$ cat src/rtl/rv_pkg.sv
// Shared types and constants for the RISC-V integer register file.
package rv_pkg;

    localparam int unsigned XLEN       = 32;
    localparam int unsigned REG_ADDR_W = 5;

    typedef logic [XLEN-1:0]       word_t;
    typedef logic [REG_ADDR_W-1:0] reg_addr_t;

    localparam reg_addr_t REG_ZERO = '0;

endpackage

$ cat src/rtl/rv_regfile_rdport.sv
// One combinational read port: x0 masking plus optional write-before-read forwarding.
// Both read ports instantiate this, so the two paths are identical by construction.
module rv_regfile_rdport import rv_pkg::*; #(
    parameter int unsigned DW     = XLEN,
    parameter int unsigned NREGS  = 32,
    parameter int unsigned AW     = $clog2(NREGS),
    parameter bit          BYPASS = 1'b1
) (
    input  logic [AW-1:0] raddr,
    input  logic [DW-1:0] regs [NREGS],
    input  logic          byp_en,
    input  logic [AW-1:0] byp_addr,
    input  logic [DW-1:0] byp_data,
    output logic [DW-1:0] rdata
);

    // x0 reads as zero; otherwise forward in-flight write data or read storage
    always_comb begin
        rdata = '0;
        if (raddr != AW'(REG_ZERO)) begin
            if (BYPASS && byp_en && (byp_addr == raddr)) begin
                rdata = byp_data;
            end else begin
                rdata = regs[raddr];
            end
        end
    end

endmodule

$ cat src/rtl/rv_regfile.sv
// 32 x XLEN RISC-V integer register file: two combinational read ports,
// one synchronous write port, x0 hardwired to zero.
module rv_regfile import rv_pkg::*; #(
    parameter int unsigned XLEN   = rv_pkg::XLEN,
    parameter int unsigned NREGS  = 32,
    parameter bit          BYPASS = 1'b1,
    localparam int unsigned AW    = $clog2(NREGS)
) (
    input  logic            clk,
    input  logic            rst,
    input  logic            wenable,
    input  logic [AW-1:0]   rs1,
    input  logic [AW-1:0]   rs2,
    input  logic [AW-1:0]   rd,
    input  logic [XLEN-1:0] wdata,
    output logic [XLEN-1:0] rd1,
    output logic [XLEN-1:0] rd2
);

    logic [XLEN-1:0] regs [NREGS];
    logic            wr_en;
    logic            byp_en;

    // Writes to x0 are dropped here, so regs[0] only ever holds its reset value
    assign wr_en  = wenable && (rd != AW'(REG_ZERO));
    // Reset wins over a simultaneous write, so the write must not be forwarded either
    assign byp_en = wr_en && !rst;

    // Storage update: reset clears everything, otherwise a single write per edge
    always_ff @(posedge clk) begin
        if (rst) begin
            for (int i = 0; i < int'(NREGS); i++) begin
                regs[i] <= '0;
            end
        end else if (wr_en) begin
            regs[rd] <= wdata;
        end
    end

    rv_regfile_rdport #(
        .DW     (XLEN),
        .NREGS  (NREGS),
        .AW     (AW),
        .BYPASS (BYPASS)
    ) u_rdport1 (
        .raddr    (rs1),
        .regs     (regs),
        .byp_en   (byp_en),
        .byp_addr (rd),
        .byp_data (wdata),
        .rdata    (rd1)
    );

    rv_regfile_rdport #(
        .DW     (XLEN),
        .NREGS  (NREGS),
        .AW     (AW),
        .BYPASS (BYPASS)
    ) u_rdport2 (
        .raddr    (rs2),
        .regs     (regs),
        .byp_en   (byp_en),
        .byp_addr (rd),
        .byp_data (wdata),
        .rdata    (rd2)
    );

endmodule

$ cat config.mk
export PLATFORM = ihp-sg13g2
export DESIGN_NAME = rv_regfile
export DESIGN_NICKNAME = d
export VERILOG_FILES = /design/src/rtl/rv_pkg.sv /design/src/rtl/rv_regfile_rdport.sv /design/src/rtl/rv_regfile.sv
export SDC_FILE = /design/constraint.sdc
export NUM_CORES = 2
export LEC_CHECK = 0
export BUFFER_PORTS_ARGS = -buffer_cell sg13g2_buf_2
export CORE_ASPECT_RATIO = 1.2
export CORE_UTILIZATION = 57
export DETAILED_ROUTE_END_ITERATION = 10
export PLACE_DENSITY_LB_ADDON = 0.3
export SYNTH_ARGS = -nofsm -noshare
export SYNTH_HDL_FRONTEND = slang
export SYNTH_SLANG_ARGS = --single-unit
$ cat constraint.sdc
create_clock -name clk -period 0.85 [get_ports clk]
set_clock_uncertainty 0.05 [all_clocks]
set_input_delay 0 -clock clk [delete_from_list [all_inputs] [get_ports clk]]
set_output_delay 0 -clock clk [all_outputs]
set_load 0.005 [all_outputs]
# ---- Word-level counts from Yosys, hierarchy flattened
# Index checks and enable logic that the tools add are counted.
dict set report totals {
  ff_bits 1024
  input_bits 50
  out_inout_bits 64
  word_cells 63
}
dict set report classes {
  magnitude_cmp 4
  n_eq_ne 2
  mux 13
  n_bitwise 3
  reduce_logical 9
}
# operator count
set ops {}
lappend ops {{$bwmux 1024} 1}
lappend ops {{$bmux 32 s5} 2}
lappend ops {{$mux 32} 9}
lappend ops {{$demux 32 s5} 1}
lappend ops {{$ge 6x6->1 const B} 3}
lappend ops {{$not 5->6} 3}
lappend ops {{$reduce_bool 5->1} 3}
lappend ops {{$eq 5x5->1} 2}
lappend ops {{$lt 6x1->1 const B} 1}
lappend ops {{$logic_and 1x1->1} 5}
lappend ops {{$logic_not 1->1} 1}

# ---- Longest topological paths before layout
dict set report depth {
  ltp_word 6
  mapped_depth 10
  ltp_nobuf 6
}

# ---- Cells and area by module
# Synthesis repeated with hierarchy kept, for this count alone.
dict set report hier_totals {
  hier_cells 4926
  area_unflattened_um2 113129.9
}
# module instances cells_each area_per_inst_um2 seq_area_each_um2
set by_module_without_submodules {}
lappend by_module_without_submodules {rv_regfile 1 3436 81740.5 48596.9}
lappend by_module_without_submodules {rv_regfile_rdport 2 745 15694.7 0.0}

# ---- Worst setup path after synthesis
# OpenSTA, ideal clock, no wires.
dict set report synth_timing {
  kind {input-to-output}
  start {input rs1[0]}
  end {output rd1[18]}
  arrival_ns 0.909
  required_time_ns 0.800
  setup_slack_ns -0.109
  stages 8
  n_path_buf 5
  cell_sequence {buf_8 -> buf_8 -> buf_8 -> buf_8 -> buf_8 -> mux4_1 -> a221oi_1 -> o21ai_1}
}
dict set report synth_between {
  elab_chain_cells 6
  word_cells_on_any_way 9
  classes_between {eq/ne (1); mux (5); bitwise (1); reduce/logical (2)}
}
# item line
set synth_rtl {}
lappend synth_rtl {{from (decl)} rv_regfile.sv:12} ;# input logic [AW-1:0] rs1,
lappend synth_rtl {{$not 5->6 (implied by the code)} rv_regfile_rdport.sv:24} ;# rdata = regs[raddr];
lappend synth_rtl {{$bmux 32 s5} rv_regfile_rdport.sv:24}
lappend synth_rtl {{$mux 32 (implied by the code) (2 in a row)} rv_regfile_rdport.sv:24}
lappend synth_rtl {{$mux 32} rv_regfile_rdport.sv:21} ;# if (BYPASS && byp_en && (byp_addr == raddr)) begin
lappend synth_rtl {{$mux 32 *} rv_regfile_rdport.sv:20} ;# if (raddr != AW'(REG_ZERO)) begin
lappend synth_rtl {{to (decl)} rv_regfile.sv:16} ;# output logic [XLEN-1:0] rd1,
# Every way passes the cells marked *; elsewhere a longest branch is shown, timed or not. The select of a mux whose other input is x is not followed.

# ---- Worst setup path after layout
dict set report layout_timing {
  start {register regs[595] (netlist name)}
  end {output rd1[19]}
}
dict set report layout_between {
  elab_chain_cells 5
}
# item line
set layout_rtl {}
lappend layout_rtl {{from (decl)} rv_regfile.sv:20} ;# logic [XLEN-1:0] regs [NREGS];
lappend layout_rtl {{from (signal, indexed assignment)} rv_regfile.sv:36} ;# regs[rd] <= wdata;
lappend layout_rtl {{$bmux 32 s5} rv_regfile_rdport.sv:24}
lappend layout_rtl {{$mux 32 (implied by the code) (2 in a row)} rv_regfile_rdport.sv:24}
lappend layout_rtl {{$mux 32} rv_regfile_rdport.sv:21}
lappend layout_rtl {{$mux 32} rv_regfile_rdport.sv:20}
# Every way passes these cells. The select of a mux whose other input is x is not followed.

==> impl_metrics.yaml <==
outcome:
  status: "finished, violations left"
  violations: "max-fanout violations, negative setup slack"
critical_path:
  path_cells: "mux4_1 > nand2_1 > nand3_1 > nand3_1 > o21ai_1 > buf_2"
  path_common_cell: "nand3_1"
  critPathSlowestCell: "mux4_1"
  crit_type: "register to output pin"
  cp.arrival_ps: 1620
  critPathTopFamily: "simple AND/OR/NAND/NOR gates"
  slowest_delay_ps: 280
  cp.required_ps: 800
  r2r_end: "regs[530]"
  reg2reg_slack_ps: 70
  start_kind: "register"
  cp_max_fo: 3
  crit_buf_inv: 1
  reg2reg_depth: 6
  end_kind: "output pin"
  reg2reg_from: "regs[530]"
clocking:
  cts_max_path_buffers: 4
  root_buffer: "buf_16"
  clock_latency_ps: 420
  htree_levels: 5
  clk_pin_slew_worst_paths_ps: 20
  clock-sinks: 992
  cts_buffers: 173
  cts_tree: "done"
placement:
  placed_cells: 8893
  dpl_worst_slack_ps: -833
  hpwl_um: 259000
  portBuffers: 113
  gp_congestion: 0.561
layout:
  nNetsFinal: 9234
  area_growth_pct: 33.1
  antenna_cells: 0
  reg.largest.list: "regs (992)"
  regMostFlops: "regs"
  largest_reg_flops: 992
  postLayoutCoreUtil_pct: 76.5
  fin_cells: 9186
  drive_gt1_share_pct: 17.3
  fillers: 7269
hold_path:
  min_to: "regs[958]"
  min_from: "rd[1]"
  whs_path_depth: 6
  min_path_type: "primary input to register"
pwr:
  power_density_mw_per_mm2: 827
  pwr-share-seq_pct: 53.1
  power.clock.fraction_pct: 38.3
  switching_share_pct: 17.7
  p_int_w: 0.0990
  leakage_nw: 4040
  p_comb_share_pct: 8.6
  switchingPower_w: 0.0214
  max-vdd-ir-drop_uv: 55000
synthesis:
  yosysSeqAreaShare_pct: 44.5
  ys_ff_latch: 992
  syn-instance-count: 6200
  ys_types: 35
  yosysWarnings: 1
  syn-cell-area_sq_mm: 0.109
  syn_area_per_cell_sq_um: 17.6
sta:
  drv_slew: 0
  grt_setup_unrepaired: "true"
  finalHoldViolCount: 0
  setup_viol: 1003
  worst_pin_slew_ps: 423
  drv_fanout: 1
  setup_slack_ps: -823
  min_period_ps: 1670
  fmax_ghz: 0.598
  slew_headroom_pct: 83.1
  period_share_pct: 197
  timing.hold.ws_ps: 107
job:
  drv_cap: 0
floorplanning:
  dieArea_sq_mm: 0.224
  rows: 126
  io_pins: 114
  die_h_um: 515
  start_util_pct: 57.5
  core_sq_mm: 0.190
  fp.dieW_um: 435
  num_tap_cells: 0
detailed_routing:
  drt-total-wl_um: 359000
  drc: 0
  drtIter0Drc: 7181
  antenna_left: 0
  wire_per_inst_um: 39.0
  routed_via_density: 6.96
  first_pass_iters: 7
  vias: 63900
global_route:
  grt_pass1_wl_um: 502000
  groute.usage.overall_pct: 20.0
  antenna_found_initial: 0
  grt_max_degree: 17
  overflow: 0
  grt_pass1_vias: 57700
[timing repair]
action	4_1_cts	5_1_grt
setup buffers	80	30
pin swaps	169	132
endpoints found under the hold margin	985	58
endpoints found under the setup margin	449	969
resized for setup	272	198
hold buffers	35	3
[worst min-delay path, delay by kind of cell]
family	cells	cell delay (ps)
buffers and inverters	3	290
AND/OR/NAND/NOR	2	130
AO/OA/AOI/OAI	1	80
[metal layers]
layer / vias up / track usage (%) / wire [um]
Metal5: - / 0.126 / 1490
Metal4: 177 / 5.28 / 56900
Metal1: 27700 / - / -
Metal3: 6050 / 28.7 / 143000
Metal2: 30000 / 48.2 / 157000
[synth_stat cells]
library cell	count	area [sq um]
buf_8	170	4010
nand3_1	116	1050
buf_2	120	1090
nor2b_2	5	63.5
or2_1	28	254
a22oi_1	106	1150
nand2b_1	100	907
a221oi_1	68	987
buf_1	264	1920
xnor2_1	6	87.1
o21ai_1	93	844
nand4_1	6	65.3
or3_1	1	12.7
a21oi_1	995	9030
nor4_1	32	348
tiehi	1	7.26
nor4_2	3	65.3
nand2_1	2152	15600
dfrbpq_1	992	48600
nor3_1	13	118
nor2_1	94	682
a21o_2	1	14.5
or4_1	1	14.5
buf_4	188	2730
nand3b_1	2	25.4
mux4_1	416	15900
nor2b_1	13	118
inv_1	12	65.3
a21oi_2	1	14.5
mux2_1	173	3140
nor2_2	14	152
xor2_1	4	58.1
buf_16	4	181
and2_1	5	45.4
nor3_2	1	16.3
[cell families after synthesis]
group                  share of synthesized area [%]
XOR/XNOR                                       0.133
AO/OA/AOI/OAI                                   11.0
other                                        0.00664
buffers and inverters                           9.14
AND/OR/NAND/NOR                                 17.9
flip-flops                                      44.5
multiplexers                                    17.4
[power groups by stage]
stage / Sequential, W / Clock, W / Combinational, W
floorplan: 0.0643 / 0 / 0.00600
global placement: 0.0643 / 0 / 0.00945
detailed placement: 0.0643 / 0 / 0.00957
CTS: 0.0639 / 0.0455 / 0.00988
global route: 0.0639 / 0.0473 / 0.0108
finish: 0.0639 / 0.0461 / 0.0104
[worst max-delay path by stage]
| stage | slack, ps | from | end | depth (start not counted) |
|---|---|---|---|---|
| after floorplan | -70 | wenable | regs[801] | 10 |
| after global placement | -800 | rs2[1] | rd2[20] | 11 |
| after detailed placement | -830 | rs1[0] | rd1[13] | 11 |
| after CTS | -880 | regs[813] | rd1[13] | 7 |
| after global routing | -960 | regs[813] | rd1[13] | 7 |
| final | -820 | regs[595] | rd1[19] | 6 |
[stage by stage]
step                      TNS, ps  power (W)  area, sq um
after detailed placement  -524660     0.0739       135000
after floorplan            -50920     0.0703       117000
after global routing      -216740      0.122       146000
after global placement    -484850     0.0738       135000
final                     -252560      0.120       146000
after CTS                 -164800      0.119       145000
[cell usage in the layout (no fill, tap or decap), types with 16 or more instances in the layout]
| cell type | n |
|---|---|
| dlygate4sd3_1 | 34 |
| mux2_1 | 157 |
| nor4_2 | 25 |
| mux4_1 | 416 |
| mux2_2 | 16 |
| nand3_1 | 116 |
| buf_2 | 419 |
| buf_16 | 266 |
| nor2_2 | 42 |
| buf_8 | 339 |
| nand2_1 | 2055 |
| a22oi_1 | 106 |
| a21oi_1 | 969 |
| or2_1 | 27 |
| tiehi | 992 |
| dfrbpq_2 | 202 |
| buf_1 | 1534 |
| nor2_1 | 66 |
| buf_4 | 148 |
| dfrbpq_1 | 790 |
| a221oi_1 | 68 |
| a21oi_2 | 27 |
| nand2b_1 | 100 |
| o21ai_1 | 93 |
| nand2_2 | 97 |
[area by class of cell]
cell class	count	area, sq um	area share (%)
clock buffers	177	8030	5.52
inverters	12	65.3	0.0449
multi-input cells	4449	51600	35.5
flip-flops and latches	992	49000	33.6
tie cells	992	7200	4.95
repair buffers	2564	29700	20.4
(Power assumes the default switching activity.)
